<file path="config.mk">
export PLATFORM = ihp-sg13g2
export DESIGN_NAME = yapp_in_arb
export DESIGN_NICKNAME = d
export VERILOG_FILES = /design/src/rtl/yapp_pkg.sv /design/src/rtl/yapp_rr_arbiter.sv /design/src/rtl/yapp_in_arb.sv
export SDC_FILE = /design/constraint.sdc
export NUM_CORES = 1
export LEC_CHECK = 0
export BUFFER_PORTS_ARGS = -buffer_cell sg13g2_buf_4
export CAP_MARGIN = 5
export CORE_ASPECT_RATIO = 0.75
export CORE_MARGIN = 25
export CORE_UTILIZATION = 33
export CTS_CLUSTER_DIAMETER = 50
export DETAILED_ROUTE_END_ITERATION = 8
export MAX_ROUTING_LAYER = Metal4
export SETUP_SLACK_MARGIN = 0.5
export SYNTH_ARGS = -nofsm -noshare
export SYNTH_HDL_FRONTEND = slang
export SYNTH_SLANG_ARGS = --single-unit
</file>
<file path="constraint.sdc">
create_clock -name clk -period 1.6 [get_ports clk]
set_input_delay 0.16 -clock clk [delete_from_list [all_inputs] [get_ports clk]]
set_output_delay 0.16 -clock clk [all_outputs]
set_load 0.02 [all_outputs]
</file>
<file path="src/rtl/yapp_pkg.sv">
// Shared YAPP definitions: byte width, header field positions and the
// input-arbiter state encoding.
package yapp_pkg;

  localparam int YAPP_DATA_WIDTH = 8;

  localparam int HDR_ADDR_LSB = 0;
  localparam int HDR_ADDR_MSB = 1;
  localparam int HDR_LEN_LSB  = 2;
  localparam int HDR_LEN_MSB  = 7;
  localparam int HDR_LEN_W    = HDR_LEN_MSB - HDR_LEN_LSB + 1;

  typedef enum logic [1:0] {
    IDLE = 2'd0,
    XFER = 2'd1,
    DROP = 2'd2,
    GAP  = 2'd3
  } arb_state_e;

  function automatic logic [HDR_LEN_W-1:0] hdr_len(input logic [YAPP_DATA_WIDTH-1:0] hdr);
    return hdr[HDR_LEN_MSB:HDR_LEN_LSB];
  endfunction

endpackage

</file>
<file path="src/rtl/yapp_rr_arbiter.sv">
// Combinational NUM_SRC-way round-robin pick: first requester at or after
// ptr_i, wrapping, returned both one-hot and as an index.
module yapp_rr_arbiter #(
  parameter  int NUM_SRC = 3,
  localparam int IDX_W   = (NUM_SRC > 1) ? $clog2(NUM_SRC) : 1
) (
  input  logic [NUM_SRC-1:0] req_i,
  input  logic [IDX_W-1:0]   ptr_i,
  output logic               any_o,
  output logic [NUM_SRC-1:0] pick_o,
  output logic [IDX_W-1:0]   idx_o
);

  logic [2*NUM_SRC-1:0] req_dbl;
  logic [NUM_SRC-1:0]   req_rot;
  logic [IDX_W:0]       off;
  logic [IDX_W:0]       sum;

  // Rotating the doubled vector puts the highest-priority requester at bit 0.
  assign req_dbl = {req_i, req_i};
  assign req_rot = req_dbl[ptr_i +: NUM_SRC];
  assign any_o   = |req_i;

  always_comb begin
    off = '0;
    for (int i = NUM_SRC - 1; i >= 0; i--) begin
      if (req_rot[i]) off = (IDX_W+1)'(i);
    end
    sum = {1'b0, ptr_i} + off;
    if (sum >= (IDX_W+1)'(NUM_SRC)) sum = sum - (IDX_W+1)'(NUM_SRC);
  end

  assign idx_o = sum[IDX_W-1:0];

  generate
    for (genvar gi = 0; gi < NUM_SRC; gi++) begin : g_pick
      assign pick_o[gi] = any_o && (idx_o == IDX_W'(gi));
    end
  endgenerate

endmodule

</file>
<file path="src/rtl/yapp_in_arb.sv">
// Packet-granular round-robin arbiter sharing the YAPP router input port
// between NUM_SRC sources; drops oversize packets and inserts the idle gap.
module yapp_in_arb
  import yapp_pkg::*;
#(
  parameter  int NUM_SRC    = 3,
  parameter  int DATA_WIDTH = YAPP_DATA_WIDTH,
  localparam int IDX_W      = (NUM_SRC > 1) ? $clog2(NUM_SRC) : 1
) (
  input  logic                          clk,
  input  logic                          reset,
  input  logic                          arb_en,
  input  logic [HDR_LEN_W-1:0]          max_pkt_size,
  input  logic [NUM_SRC*DATA_WIDTH-1:0] src_data,
  input  logic [NUM_SRC-1:0]            src_vld,
  output logic [NUM_SRC-1:0]            src_suspend,
  output logic [DATA_WIDTH-1:0]         in_data,
  output logic                          in_data_vld,
  input  logic                          in_suspend,
  output logic [NUM_SRC-1:0]            grant,
  output logic                          drop_err,
  output logic                          proto_err
);

  arb_state_e           state_q, state_d;
  logic [NUM_SRC-1:0]   grant_q, grant_d;
  logic [IDX_W-1:0]     rr_ptr_q, rr_ptr_d;
  logic [6:0]           remaining_q, remaining_d;
  logic                 drop_err_q, drop_err_d;
  logic                 proto_err_q, proto_err_d;

  logic                 pick_any;
  logic [NUM_SRC-1:0]   pick;
  logic [IDX_W-1:0]     pick_idx;
  logic [DATA_WIDTH-1:0] src_byte [NUM_SRC];
  logic [DATA_WIDTH-1:0] sel_byte, pick_byte;
  logic                 sel_vld;
  logic [HDR_LEN_W-1:0] pick_len;

  yapp_rr_arbiter #(.NUM_SRC(NUM_SRC)) u_rr (
    .req_i  (src_vld),
    .ptr_i  (rr_ptr_q),
    .any_o  (pick_any),
    .pick_o (pick),
    .idx_o  (pick_idx)
  );

  generate
    for (genvar gi = 0; gi < NUM_SRC; gi++) begin : g_byte
      assign src_byte[gi] = src_data[gi*DATA_WIDTH +: DATA_WIDTH];
    end
  endgenerate

  // AND-OR muxes keyed by one-hot vectors: the owner's stream and the
  // candidate header seen while idle.
  always_comb begin
    sel_byte  = '0;
    sel_vld   = 1'b0;
    pick_byte = '0;
    for (int i = 0; i < NUM_SRC; i++) begin
      if (grant_q[i]) begin
        sel_byte = sel_byte | src_byte[i];
        sel_vld  = sel_vld | src_vld[i];
      end
      if (pick[i]) pick_byte = pick_byte | src_byte[i];
    end
  end

  assign pick_len = hdr_len(pick_byte);

  always_comb begin
    state_d     = state_q;
    grant_d     = grant_q;
    rr_ptr_d    = rr_ptr_q;
    remaining_d = remaining_q;
    drop_err_d  = 1'b0;
    proto_err_d = 1'b0;
    in_data     = '0;
    in_data_vld = 1'b0;
    src_suspend = '1;

    case (state_q)
      IDLE: begin
        if (arb_en && pick_any) begin
          grant_d     = pick;
          rr_ptr_d    = (pick_idx == IDX_W'(NUM_SRC - 1)) ? '0 : pick_idx + IDX_W'(1);
          remaining_d = {1'b0, pick_len} + 7'd2;
          if (pick_len > max_pkt_size) begin
            state_d    = DROP;
            drop_err_d = 1'b1;
          end else begin
            state_d = XFER;
          end
        end
      end

      XFER: begin
        in_data     = sel_byte;
        in_data_vld = sel_vld;
        src_suspend = ~grant_q | {NUM_SRC{in_suspend}};
        if (!sel_vld) begin
          proto_err_d = 1'b1;
          state_d     = GAP;
          grant_d     = '0;
          remaining_d = '0;
        end else if (!in_suspend) begin
          remaining_d = remaining_q - 7'd1;
          if (remaining_q == 7'd1) begin
            state_d = GAP;
            grant_d = '0;
          end
        end
      end

      DROP: begin
        // Discarded bytes are pulled regardless of router back-pressure.
        src_suspend = ~grant_q;
        if (!sel_vld) begin
          proto_err_d = 1'b1;
          state_d     = GAP;
          grant_d     = '0;
          remaining_d = '0;
        end else begin
          remaining_d = remaining_q - 7'd1;
          if (remaining_q == 7'd1) begin
            state_d = GAP;
            grant_d = '0;
          end
        end
      end

      GAP: begin
        grant_d = '0;
        state_d = IDLE;
      end

      default: begin
        grant_d = '0;
        state_d = IDLE;
      end
    endcase
  end

  always_ff @(posedge clk or posedge reset) begin
    if (reset) begin
      state_q     <= IDLE;
      grant_q     <= '0;
      rr_ptr_q    <= '0;
      remaining_q <= '0;
      drop_err_q  <= 1'b0;
      proto_err_q <= 1'b0;
    end else begin
      state_q     <= state_d;
      grant_q     <= grant_d;
      rr_ptr_q    <= rr_ptr_d;
      remaining_q <= remaining_d;
      drop_err_q  <= drop_err_d;
      proto_err_q <= proto_err_d;
    end
  end

  assign grant     = grant_q;
  assign drop_err  = drop_err_q;
  assign proto_err = proto_err_q;

endmodule

</file>
Word level (Yosys, flattened, before mapping)

Cells that the tools add are included.

Logic and storage cells: 82
Register bits: 16
Input bits: 37
Output and inout port bits: 17

Add/sub/neg operators: 5
Reduce and logical (&&, ||, !) cells: 12
Shift operators: 1
Bitwise operators: 8
Multiplexer cells: 40
Order comparisons: 2
Equal/unequal tests: 8

Operators by type and width:

| cell                                                               | number |
|---|---|
| 2-to-1 mux 8 bit                                                   | 7 |
| OR 8 bit                                                           | 4 |
| 2-to-1 mux 7 bit                                                   | 4 |
| 2-to-1 mux 2 bit                                                   | 11 |
| one-hot mux 7 bit (3 select lines)                                 | 1 |
| 2-to-1 mux 3 bit                                                   | 5 |
| one-hot mux 3 bit (4 select lines)                                 | 1 |
| 2-to-1 mux 1 bit                                                   | 9 |
| one-hot mux 2 bit (4 select lines)                                 | 1 |
| adder 6 x 2 -> 7 bit (second input constant)                       | 1 |
| == test 7 x 1 -> 1 bit (second input constant)                     | 1 |
| subtractor 7 x 1 -> 7 bit (second input constant)                  | 1 |
| == test 2 bit (second input constant)                              | 3 |
| > comparator 6 bit                                                 | 1 |
| one-hot mux 3 bit (2 select lines)                                 | 1 |
| variable part select 6 x 3 -> 3 bit                                | 1 |
| == test 2 x 1 -> 1 bit (second input constant)                     | 2 |
| logical AND 1 bit                                                  | 4 |
| zero test 2 bit                                                    | 2 |
| AND reduction 2 bit                                                | 2 |
| adder 2 x 2 -> 3 bit                                               | 1 |
| greater-or-equal comparator 3 x 2 -> 1 bit (second input constant) | 1 |
| inequality test 3 bit (second input constant)                      | 1 |
| inverter 3 bit                                                     | 1 |
| 9 further kinds                                                    | 10 |

Logic depth before layout (Yosys ltp)

Gate-level depths: netlist of run 1.

Depth in word-level cells: 18
Mapped depth: 9
Depth with buffers taken out: 7

Hierarchy

From an unflattened synthesis of run 1, not the netlist that was laid out.

Cells, all modules: 202
Area, all modules: 2,490.4 um^2

By module, submodules not included:

| module          | cells an instance | times used | sequential area each (um^2) | area an instance (um^2) |
|---|---|---|---|---|
| yapp_in_arb     | 180               | 1          | 783.8                       | 2,280.0 |
| yapp_rr_arbiter | 22                | 1          | 0.0                         | 210.4 |

Least setup slack after synthesis of run 1

No wires, ideal clock.

Path kind: register -> register
From: reg rr_ptr_q[1]
To: reg state_q[0]
Data arrival time: 1.203 ns
Library setup time: 0.142 ns
Path slack: 0.254 ns
Required time: 1.458 ns
Buffers on the path: 2
Stages on the path, launching flop included: 10
Clock period less this slack: 1.346 ns
Cell sequence: dfrbpq_1 -> buf_8 -> a21o_1 -> a221oi_1 -> buf_2 -> a22oi_1 -> and2_1 -> a221oi_1 -> and3_1 -> a221oi_1

Longest elaborated chain between the ends: 18
Elaborated cells between the ends (all ways): 23
Classes of those cells: 2 x add/sub; 2 x order compare; 2 x eq/ne; 1 x shift; 10 x mux; 2 x bitwise; 4 x reduce/logical

Ends and longest elaborated chain:

| item                                                                           | RTL line              | source |
|---|---|---|
| from (decl)                                                                    | yapp_in_arb.sv:27     | `logic [IDX_W-1:0] rr_ptr_q, rr_ptr_d;` |
| from (signal assigned)                                                         | yapp_in_arb.sv:155    | `rr_ptr_q <= rr_ptr_d;` |
| variable part select 6 x 3 -> 3 bit                                            | yapp_rr_arbiter.sv:21 | `assign req_rot = req_dbl[ptr_i +: NUM_SRC];` |
| 2-to-1 mux 2 bit (3 in series)                                                 | yapp_rr_arbiter.sv:27 | `if (req_rot[i]) off = (IDX_W+1)'(i);` |
| adder 2 x 2 -> 3 bit (*)                                                       | yapp_rr_arbiter.sv:29 | `sum = {1'b0, ptr_i} + off;` |
| greater-or-equal comparator 3 x 2 -> 1 bit or subtractor 2 bit (tied branches) | yapp_rr_arbiter.sv:30 | `if (sum >= (IDX_W+1)'(NUM_SRC)) sum = sum - (IDX_W+1)'(NUM_SRC);` |
| 2-to-1 mux 2 bit (*)                                                           | yapp_rr_arbiter.sv:30 |  |
| zero test 2 bit                                                                | yapp_rr_arbiter.sv:37 | `assign pick_o[gi] = any_o && (idx_o == IDX_W'(gi));` |
| logical AND 1 bit                                                              | yapp_rr_arbiter.sv:37 |  |
| 2-to-1 mux 8 bit                                                               | yapp_in_arb.sv:65     | `if (pick[i]) pick_byte = pick_byte \| src_byte[i];` |
| OR 8 bit                                                                       | yapp_in_arb.sv:65     |  |
| 2-to-1 mux 8 bit                                                               | yapp_in_arb.sv:65     |  |
| OR 8 bit                                                                       | yapp_in_arb.sv:65     |  |
| 2-to-1 mux 8 bit (*)                                                           | yapp_in_arb.sv:65     |  |
| > comparator 6 bit (*)                                                         | yapp_in_arb.sv:88     | `if (pick_len > max_pkt_size) begin` |
| 2-to-1 mux 2 bit (*)                                                           | yapp_in_arb.sv:88     |  |
| 2-to-1 mux 2 bit (*)                                                           | yapp_in_arb.sv:84     | `if (arb_en && pick_any) begin` |
| one-hot mux 2 bit (4 select lines) (*)                                         | yapp_in_arb.sv:82     | `case (state_q)` |
| to (signal assigned)                                                           | yapp_in_arb.sv:153    | `state_q <= state_d;` |
| to (decl)                                                                      | yapp_in_arb.sv:25     | `arb_state_e state_q, state_d;` |

Every way passes the cells marked *; elsewhere a longest branch is shown, timed or not. The select of a mux whose other input is x is not followed.
A chain may end at the register's enable or synchronous reset.

Worst setup path after layout of run 1

From: reg rr_ptr_q[1]
To: reg state_q[1]

The elaborated chain is that of the path after synthesis.

==> metrics.md, run 1 <==
| Metric | Value |
|---|---|
| Layout Nets | `380` |
| Initial Util | `34.5%` |
| Cts hold-fix bufs | `0` |
| Num CTS Buffers | `5` |
| Core box area | `7840 µm²` |
| Post-synthesis cell count | `224` |
| RSZ-0062 raised after global routing | `yes` |
| GP Congestion | `0.711` |
| Num rows | `20` |
| Largest net degree at the start of global routing | `9` |
| Buffers on Ports | `53` |
| CTS Root Cell | `buf_4` |
| Via-to-Cell Ratio | `5.92` |
| Worst vdd ir | `3990 µV` |
| Max-fanout violation count | `0` |
| Setup Crit Path Kind | `reg2reg` |
| Share of post-route cells with drive strength above 1 | `29.9%` |
| CTS tree | `built` |
| 1st-iter DRT viols | `96` |
| GR Overflow Total | `0` |
| Worst setup SP type | `flop` |
| Outcome | `finished, final reports clean` |
| Router iterations before antenna repair | `4` |
| Critical path capture point type | `flop` |
| Final Hold Violating Endpoints | `0` |
| Area growth from synthesis to layout | `55.3%` |
| PwrDens | `591 nW/µm²` |
| Static Leak | `252 nW` |
| Post-DRT Antenna Nets | `0` |
| WL final | `8.68 mm` |
| Average wire per standard cell | `25.5 µm` |
| Clock slew at reported path FFs | `0.03 ns` |
| Fin crit share | `88.8%` |
| Clk Latency, worst-skew pair | `0.18 ns` |
| Non-Filler Instances | `341` |
| Worst Path Max Fanout | `7` |
| First-pass GRT wire length | `13.1 mm` |
| Die area | `19900 µm²` |
| Drc violations | `0` |
| Slew @ Worst Pin | `0.273 ns` |
| Pins over their slew limit | `0` |
| Hold Path Class | `in2async` |
| Fin area | `4200 µm²` |
| Die Wd | `155 µm` |
| Count of final setup violators | `0` |
| Via count | `2018` |
| Die height | `128 µm` |
| Total negative slack | `0 ns` |
| Tapcells | `0` |
| Clock tree buffer depth | `2` |
| CTS sink cnt | `16` |
| Slew Limit Headroom | `89.1%` |
| Max H-tree Level | `2` |
| Worst Path Required | `1.65 ns` |
| Max Freq | `704 MHz` |
| Vias in the first global route | `2028` |
| Commonest non-fill, non-tap cell in the layout | `buf_1` |
| Top-Level Pins | `54` |
| Placed Area | `3530 µm²` |
| Most frequent cells in the layout | `buf_1, buf_4, nand2_1, o21ai_1, a22oi_1` |
| DP HPWL | `6.61 mm` |
| Mapped Area | `2710 µm²` |
| Number of diodes | `0` |
| Post-synthesis sequential area ratio | `29.0%` |
| Final Skew | `0.00109 ns` |
| Syn nets | `261` |
| Synth warn | `1` |
| Post-synth cell types | `27` |
| Initial antenna violation count | `0` |
| Max_cap viols | `0` |
| Total Routing Usage GR | `8.22%` |
| Yosys reg bits | `16` |
| Min cycle time layout | `1.42 ns` |
| Dpl cells | `288` |
| Arr. time, crit path | `1.47 ns` |
| Syn_area_per_cell | `12.1 µm²` |
==> final cells by class <==
cell class | instances | area [µm²]
Fill cell | 487 | 3630
Multi-Input combinational cell | 177 | 1820
Timing Repair Buffer | 123 | 1410
Sequential cell | 16 | 793
Inverter | 20 | 109
Clock buffer | 5 | 72.6
==> cells by family (layout without fill, tap and decap cells) <==
logic type	Yosys count	in the layout	share of synthesized area (%)
AND/OR/NAND/NOR	88	88	28.0
AO/OA/AOI/OAI	85	85	32.9
buffers and inverters	31	148	7.91
flip-flops	16	16	29.0
XOR/XNOR	3	3	1.61
multiplexers	1	1	0.670
==> Yosys cell counts (all sizes together) <==
| cell | instances | area share [%] |
|---|---|---|
| dfrbpq | 16 | 29 |
| nand2 | 31 | 8.3 |
| inv | 20 | 4.0 |
| nor2 | 12 | 3.2 |
| nand3 | 2 | 0.67 |
| or2 | 3 | 1.0 |
| and2 | 11 | 3.7 |
| mux2 | 1 | 0.67 |
| a221oi | 9 | 4.8 |
| o21ai | 28 | 9.4 |
| nor4 | 3 | 1.2 |
| buf | 11 | 3.9 |
| and3 | 5 | 2.3 |
| xnor2 | 3 | 1.6 |
| or3 | 1 | 0.47 |
| nand4 | 1 | 0.40 |
| nor2b | 4 | 1.5 |
| nor3 | 5 | 1.7 |
| nand3b | 1 | 0.47 |
| a22oi | 21 | 8.4 |
| a21oi | 18 | 6.0 |
| a21o | 9 | 4.2 |
| nand2b | 9 | 3.0 |
==> layer usage <==
metal   wire, µm  share of wire, %  vias to the layer above  global-route usage, %
Metal5         0                 0                        -                      -
Metal4       282               3.2                        0                      0
Metal3      4210                48                       53                   10.1
Metal2      4190                48                      924                   13.9
Metal1         -                 -                     1041                      -
==> registers in the layout (all words and copies together) (netlist names) <==
signal,count
drop_err,1
proto_err,1
remaining_q,7
grant,3
state_q,2
rr_ptr_q,2
==> what timing repair did <==
action	in CTS	in global routing
endpoints found under the hold margin	0	0
pin swaps	36	18
setup buffers	33	15
endpoints found under the setup margin	26	27
resized for setup	28	20
==> path summary, 6_finish.rpt <==
| kind | from | to | slack, ns | cells past startpoint |
|---|---|---|---|---|
| setup / recovery | rr_ptr_q[1]$_DFFE_PP0P_ | state_q[1]$_DFFE_PP0P_ | 0.18 | 8 |
| hold / removal | reset | state_q[0]$_DFFE_PP0P_ | 0.26 | 2 |
| setup reg to reg | rr_ptr_q[1]$_DFFE_PP0P_ | state_q[1]$_DFFE_PP0P_ | 0.18 | 8 |
| hold reg to reg | remaining_q[1]$_DFFE_PP0P_ | remaining_q[1]$_DFFE_PP0P_ | 0.35 | 2 |
| max in group asynchronous | reset | rr_ptr_q[1]$_DFFE_PP0P_ | 1.04 | 3 |
| min in group clk | max_pkt_size[3] | state_q[0]$_DFFE_PP0P_ | 0.29 | 5 |
==> per-stage QoR <==
stage / power, mW / hold WS, ns / setup WS [ns] / utilization, %
after floorplan: 1.59 / 0.298 / 0.268 / -
after global placement: 1.90 / 0.324 / 0.0119 / 45.1
after detailed placement: 1.90 / 0.335 / 0.0336 / 45.1
after CTS: 2.32 / 0.252 / 0.208 / 50.5
after global routing: 2.67 / 0.253 / 0.0666 / 53.6
final: 2.48 / 0.258 / 0.179 / 53.6
==> report_power, final <==
group	switching [mW]	internal, mW
Combinational	0.732	0.679
Sequential	0.105	0.767
Clock	0.0872	0.114
Total	0.924	1.56
==> critical path: stages, from the launching register on <==
cell	delay [ns]
dfrbpq_2	0.21
buf_2	0.10
nand2b_1	0.10
a21oi_2	0.13
o21ai_1	0.15
and2_1	0.12
a221oi_1	0.23
nand4_1	0.17
o21ai_1	0.10
Power figures use the tool's default switching activity.
==> inputs of run 2 (changes only) <==
Settings changed: GPL_TIMING_DRIVEN set to 0.
==> metrics.md, run 2 (synthesis results as in run 1) <==
| Metric | Value |
|---|---|
| Outcome | `complete, but fails checks` |
| Failing checks | `negative setup slack` |
| Place WS | `-0.0944 ns (-0.128 ns)` |
| Core box area | `7840 µm² (unchanged)` |
| Clock tree buffer depth | `2 (unchanged)` |
| Cts hold-fix bufs | `0 (unchanged)` |
| Layout fillers | `477 (-2.1%)` |
| CTS tree | `built` |
| Clk Latency, worst-skew pair | `0.19 ns (about the same)` |
| Max-fanout violation count | `0 (unchanged)` |
| Arr. time, crit path | `1.66 ns (+0.19 ns)` |
| Final Hold Violating Endpoints | `0 (unchanged)` |
| Router iterations before antenna repair | `4 (unchanged)` |
| Busiest grt layer | `Metal2` |
| Max reg flops | `7 (unchanged)` |
| Tapcells | `0 (unchanged)` |
| CTS Root Cell | `buf_4` |
| Critical path capture point type | `flop` |
| Num rows | `20 (unchanged)` |
| DP HPWL | `6.44 mm (-2.5%)` |
| Max H-tree Level | `2 (unchanged)` |
| First-pass GRT wire length | `12.7 mm (-3.7%)` |
| Fin crit share | `101% (+12 points)` |
| GP Congestion | `0.715 (+0.55%)` |
| Die area | `19900 µm² (unchanged)` |
| 1st-iter DRT viols | `185 (+93%)` |
| WL final | `8.71 mm (+0.31%)` |
| Average wire per standard cell | `26.2 µm (+2.7%)` |
| Num CTS Buffers | `5 (unchanged)` |
| Register name with the most flops | `remaining_q` |
| Total Routing Usage GR | `7.90% (-0.31 points)` |
| Hold Path Class | `in2async` |
| Clock slew at reported path FFs | `0.04 ns (about the same)` |
| Number of diodes | `0 (unchanged)` |
| Final Skew | `0.00430 ns (+0.00321 ns)` |
| Share of post-route cells with drive strength above 1 | `32.7% (+2.8 points)` |
| Metal2 Track Usage GR | `13.1% (-0.78 points)` |
| Initial antenna violation count | `0 (unchanged)` |
| GR Metal3 Demand/Resource | `9.92% (-0.19 points)` |
| Critical path launch point | `rr_ptr_q[1]$_DFFE_PP0P_` |
| Metal4 GRT Util | `0% (unchanged)` |
| Vias in the first global route | `1944 (-4.1%)` |
| Worst Path Max Fanout | `8 (+1)` |
| Max_cap viols | `0 (unchanged)` |
| Critical R2R Launch | `rr_ptr_q[1]$_DFFE_PP0P_` |
| Max Freq | `622 MHz (-12%)` |
| Initial Util | `34.5% (unchanged)` |
| Via-to-Cell Ratio | `6.14 (+3.7%)` |
| Slew Limit Headroom | `85.8% (-3.3 points)` |
| Post-DRT Antenna Nets | `0 (unchanged)` |
| Slew @ Worst Pin | `0.357 ns (+0.0836 ns)` |
| Post-route worst setup slack | `-0.00810 ns (-0.187 ns)` |
| Drc violations | `0 (unchanged)` |
| WHS | `0.178 ns (-0.0802 ns)` |
| Worst Path Required | `1.66 ns (about the same)` |
| Worst setup SP type | `flop` |
| Setup slack, reg-to-reg | `-0.008 ns (-0.19 ns)` |
| Area growth from synthesis to layout | `56.0%` |
| PwrDens | `606 nW/µm² (+2.5%)` |
| Largest net degree at the start of global routing | `9 (unchanged)` |
| Pins over their slew limit | `0 (unchanged)` |
| Setup Crit Path Kind | `reg2reg` |
| CTS sink cnt | `16 (unchanged)` |
| Die height | `128 µm (unchanged)` |
| GR Overflow Total | `0 (unchanged)` |
| Die Wd | `155 µm (unchanged)` |
| Reg2reg end | `state_q[1]$_DFFE_PP0P_` |
| RSZ-0062 raised after global routing | `yes` |
| Worst R2R Path Depth | `12 (+4)` |
| Layout Nets | `372 (-2.1%)` |
| Buffers on Ports | `53 (unchanged)` |
| Count of final setup violators | `1 (+1)` |
| Commonest non-fill, non-tap cell in the layout | `buf_4` |
| Worst vdd ir | `5060 µV (+27%)` |
| Min cycle time layout | `1.61 ns (+0.187 ns)` |
| Static Leak | `255 nW (+1.3%)` |
| Top-Level Pins | `54 (unchanged)` |
| Most frequent cells in the layout | `buf_4, buf_1, o21ai_1` |
| Via count | `2043 (+1.2%)` |
-- run 2: cell types whose count changed in the layout (fill, tap and decap cells not counted), moves of 2 or more --
cell,before,now
a21oi_2,10,8
buf_1,53,40
a21oi_1,8,10
dfrbpq_2,5,7
nor2_2,0,3
nor2_1,12,9
buf_4,52,58
buf_2,14,12
dfrbpq_1,11,9
-- run 2: cell type report --
class	instances	area (µm²)	area share, %
multi-input combinational	177	1820	43.1
timing repair buffer	104	1280	30.3
sequential	16	797	18.9
buffer	11	145	3.44
inverter	20	109	2.58
clock buffer	5	72.6	1.72
-- run 2: worst max-delay path: stages (launching register included) --
cell      delay (ns)
dfrbpq_1        0.18
buf_8           0.08
buf_16          0.07
and2_1          0.07
a221oi_1        0.14
buf_4           0.16
and2_1          0.10
a221oi_1        0.04
buf_2           0.12
a221oi_1        0.16
buf_2           0.13
nand4_1         0.11
o21ai_1         0.11
-- run 2: metrics by stage --
step           cell area, µm²  cells  utilization [%]  total power, mW  setup TNS (ns)
5_1_grt                  4220    333             53.9             2.73          -0.559
2_1_floorplan            2710    224                -             1.59               0
4_1_cts                  3870    311             49.4             2.33               0
3_5_place_dp             3550    287             45.3             1.92          -0.284
3_3_place_gp             3480    277             44.4             1.89               0
6_report                 4220    333             53.9             2.56        -0.00810
-- run 2: power by group --
group	switching (mW)	total, mW	internal, mW
combinational	0.763	1.49	0.731
sequential	0.0899	0.856	0.766
clock	0.0950	0.210	0.114
-- run 2: per-layer routing --
layer,up-vias,wire [µm],part of all wire [%]
Metal4,0,326,3.7
Metal1,1027,-,-
Metal3,65,4260,49
Metal2,951,4120,47
Metal5,-,0,0
-- run 2: worst max-delay path by stage --
stage | cells past startpoint | slack (ns) | endpoint
floorplan | 9 | 0.27 | state_q[0]$_DFFE_PP0P_
global placement | 8 | 0.007 | state_q[0]$_DFFE_PP0P_
global route | 11 | -0.12 | state_q[1]$_DFFE_PP0P_
detailed placement | 10 | -0.09 | state_q[0]$_DFFE_PP0P_
CTS | 11 | 0.06 | state_q[1]$_DFFE_PP0P_
finish | 12 | -0.008 | state_q[1]$_DFFE_PP0P_
-- run 2: repair_timing --
item	4_1_cts	5_1_grt
pin swaps	11	31
endpoints found under the setup margin	26	27
setup buffers	19	22
endpoints found under the hold margin	0	0
cloned	0	0
resized for setup	23	37
==> inputs of run 3 (changes only) <==
Settings changed: CAP_MARGIN 5 to 30, MAX_ROUTING_LAYER Metal4 to unset, SYNTH_HIERARCHICAL set to 1.
==> metrics.md, run 3 <==
| Metric | Value |
|---|---|
| Post-route worst setup slack | `-0.198 ns (-0.190 ns)` |
| Max H-tree Level | `2 (unchanged)` |
| Largest net degree at the start of global routing | `9 (unchanged)` |
| WL final | `8.83 mm (+1.4%)` |
| Most common cell in the synthesized netlist | `nand2_1` |
| CTS Root Cell | `buf_4` |
| Layout Nets | `360 (-3.2%)` |
| Mapped Area | `2490 µm² (-8.0%)` |
| Via count | `1953 (-4.4%)` |
| Reg2reg end | `state_q[1]$_DFFE_PP0P_` |
| Post-synth top cells | `nand2_1, o21ai_1, a22oi_1, dfrbpq_1` |
| CP Cell Sequence | `nor2b_2, buf_2, nor2b_1, o21ai_1, buf_2, a22oi_1, and2_2, a221oi_1, nand4_1, buf_4, a21oi_2, o21ai_1, a221oi_1` |
| Core box area | `7170 µm² (-8.5%)` |
| Pins over their slew limit | `0 (unchanged)` |
| Placed Area | `3350 µm² (-5.7%)` |
| Fin crit share | `112% (+12 points)` |
| Most frequent cells in the layout | `buf_4, buf_1, nand2_1` |
| Number of diodes | `0 (unchanged)` |
| Tapcells | `0 (unchanged)` |
| Register name with the most flops | `remaining_q` |
| Outcome | `complete, but fails checks` |
| Synth warn | `4 (+3)` |
| Drc violations | `0 (unchanged)` |
| Synth area leaders | `dfrbpq_1, nand2_1, o21ai_1` |
| Max-fanout violation count | `0 (unchanged)` |
| Num rows | `19 (-5.0%)` |
| Die Wd | `150 µm (-2.8%)` |
| Commonest non-fill, non-tap cell in the layout | `buf_4` |
| PwrDens | `647 nW/µm² (+6.7%)` |
| Average wire per standard cell | `27.3 µm (+4.2%)` |
| Worst R2R Path Depth | `13 (+1)` |
| Critical R2R Launch | `rr_ptr_q[0]$_DFFE_PP0P_` |
| Clock slew at reported path FFs | `0.04 ns (about the same)` |
| Clk Latency, worst-skew pair | `0.19 ns (about the same)` |
| Final Skew | `0.0110 ns (+0.00672 ns)` |
| Post-synth cell types | `26 (-3.7%)` |
| Worst vdd ir | `12500 µV (+150%)` |
| Post-synthesis cell count | `202 (-9.8%)` |
| Total Routing Usage GR | `6.05% (-1.9 points)` |
| Max reg flops | `7 (unchanged)` |
| Router iterations before antenna repair | `4 (unchanged)` |
| Fin area | `4220 µm² (about the same)` |
| Layout fillers | `395 (-17%)` |
| Syn nets | `239 (-8.4%)` |
| Worst setup SP type | `flop` |
| GR Overflow Total | `0 (unchanged)` |
| DP HPWL | `6.09 mm (-5.5%)` |
| Top-Level Pins | `54 (unchanged)` |
| FF/Latch Area | `791 µm² (-0.68%)` |
| Area leader, netlist | `dfrbpq_1` |
| First-pass GRT wire length | `12.5 mm (-1.5%)` |
| WP buf/inv | `3 (-2)` |
| Vias in the first global route | `1881 (-3.2%)` |
| Share of post-route cells with drive strength above 1 | `35.2% (+2.5 points)` |
| RSZ-0062 raised after global routing | `yes` |
| Area growth from synthesis to layout | `69.5%` |
| Worst Path Max Fanout | `4 (-4)` |
| Setup slack, reg-to-reg | `-0.20 ns (-0.19 ns)` |
| Num CTS Buffers | `5 (unchanged)` |
| Max Freq | `556 MHz (-11%)` |
| Slew Limit Headroom | `82.3% (-3.5 points)` |
| Top cell family by delay on the critical path | `compound AO/OA/AOI/OAI gates` |
| Synth top area share | `31.5% (+2.5 points)` |
| Yosys reg bits | `16 (unchanged)` |
| Slowest cell on the critical path | `dfrbpq_2` |
| Syn_area_per_cell | `12.3 µm² (+2.0%)` |
| GP Congestion | `0.573 (-20%)` |
| Post-DRT Antenna Nets | `0 (unchanged)` |
| Ys flop type | `dfrbpq_1` |
| Critical path capture point type | `flop` |
| Min cycle time layout | `1.80 ns (+0.190 ns)` |
| Critical path's largest stage delay | `0.20 ns (+0.02 ns)` |
| Count of final setup violators | `5 (+4)` |
| Slew @ Worst Pin | `0.444 ns (+0.0870 ns)` |
| Hold Path Class | `in2async` |
| CTS sink cnt | `16 (unchanged)` |
| Via-to-Cell Ratio | `6.03 (-1.7%)` |
| Post-synthesis sequential area ratio | `31.5% (+2.5 points)` |
| Clock tree buffer depth | `2 (unchanged)` |
| Max_cap viols | `0 (unchanged)` |
| 1st-iter DRT viols | `139 (-25%)` |
| Worst Path Required | `1.66 ns (about the same)` |
| CTS tree | `built` |
| Initial Util | `34.7% (+0.20 points)` |
| Place WS | `-0.488 ns (-0.393 ns)` |
| Initial antenna violation count | `0 (unchanged)` |
| Setup Crit Path Kind | `reg2reg` |
| Arr. time, crit path | `1.86 ns (+0.20 ns)` |
| Failing checks | `negative setup slack` |
| Final Hold Violating Endpoints | `0 (unchanged)` |
| Buffers on Ports | `53 (unchanged)` |
| Die height | `125 µm (-2.5%)` |
| Die area | `18800 µm² (-5.2%)` |
| Static Leak | `222 nW (-13%)` |
| Multi-input gate area | `1690 µm² (-7.3%)` |
==> run 3: cell count changes after synthesis, moves of 4 or more <==
cell	before	now
inv_1	20	8
a21o_1	9	4
nand2_1	31	36
nor2b_1	3	8
buf_1	8	4
==> run 3: how the worst max path moves through the flow <==
stage / from / end / slack [ns] / depth (start not counted)
after floorplan: rr_ptr_q[0]$_DFFE_PP0P_ / state_q[1]$_DFFE_PP0P_ / 0.03 / 10
after global placement: rr_ptr_q[0]$_DFFE_PP0P_ / state_q[1]$_DFFE_PP0P_ / -0.38 / 10
after detailed placement: src_vld[2] / state_q[1]$_DFFE_PP0P_ / -0.49 / 11
after CTS: rr_ptr_q[0]$_DFFE_PP0P_ / state_q[1]$_DFFE_PP0P_ / -0.09 / 13
after global routing: rr_ptr_q[0]$_DFFE_PP0P_ / state_q[1]$_DFFE_PP0P_ / -0.34 / 13
final: rr_ptr_q[0]$_DFFE_PP0P_ / state_q[1]$_DFFE_PP0P_ / -0.20 / 13
==> run 3: cell families (layout without fill, tap and decap cells) <==
logic type      Yosys count  in the layout  synth area share [%]
simple gates             97             97                  33.4
compound gates           70             70                  28.8
flops                    16             16                  31.5
buf+inv                  16            138                  4.59
xor+xnor                  3              3                  1.75
==> run 3: timing repair <==
action,in CTS,in global routing
resized for setup,41,27
endpoints found under the setup margin,24,25
pin swaps,24,25
hold buffers,0,0
setup buffers,37,14
==> run 3: area by class of cell <==
type	instances	share of cell area [%]
multi-input cells	170	40.0
repair buffers	114	35.1
flip-flops and latches	16	18.7
plain buffers	8	2.66
clock buffers	8	2.23
inverters	8	1.29
==> run 3: metrics by stage <==
| stage | setup TNS [ns] | instances | power [mW] | hold WS [ns] | util, % |
|---|---|---|---|---|---|
| after floorplan | 0 | 202 | 1.53 | 0.270 | - |
| after global placement | -0.977 | 255 | 1.85 | 0.281 | 45.6 |
| after detailed placement | -1.62 | 265 | 1.89 | 0.290 | 46.7 |
| after CTS | -0.168 | 310 | 2.49 | 0.172 | 54.9 |
| after global routing | -1.42 | 324 | 2.90 | 0.168 | 58.9 |
| final | -0.549 | 324 | 2.73 | 0.175 | 58.9 |
==> run 3: report_power, final <==
| group | total [mW] | internal, mW | switching, mW |
|---|---|---|---|
| clock | 0.243 | 0.136 | 0.107 |
| sequential | 0.837 | 0.760 | 0.0774 |
| combinational | 1.65 | 0.850 | 0.799 |
| total | 2.73 | 1.75 | 0.984 |
==> run 3: per-layer routing <==
metal   wire length [µm]  track usage (%)  vias to the layer above
Metal5                 6                0                        -
Metal4               501                0                        3
Metal1                 -                -                      980
Metal2              4340             14.4                      874
Metal3              3980             10.2                       96
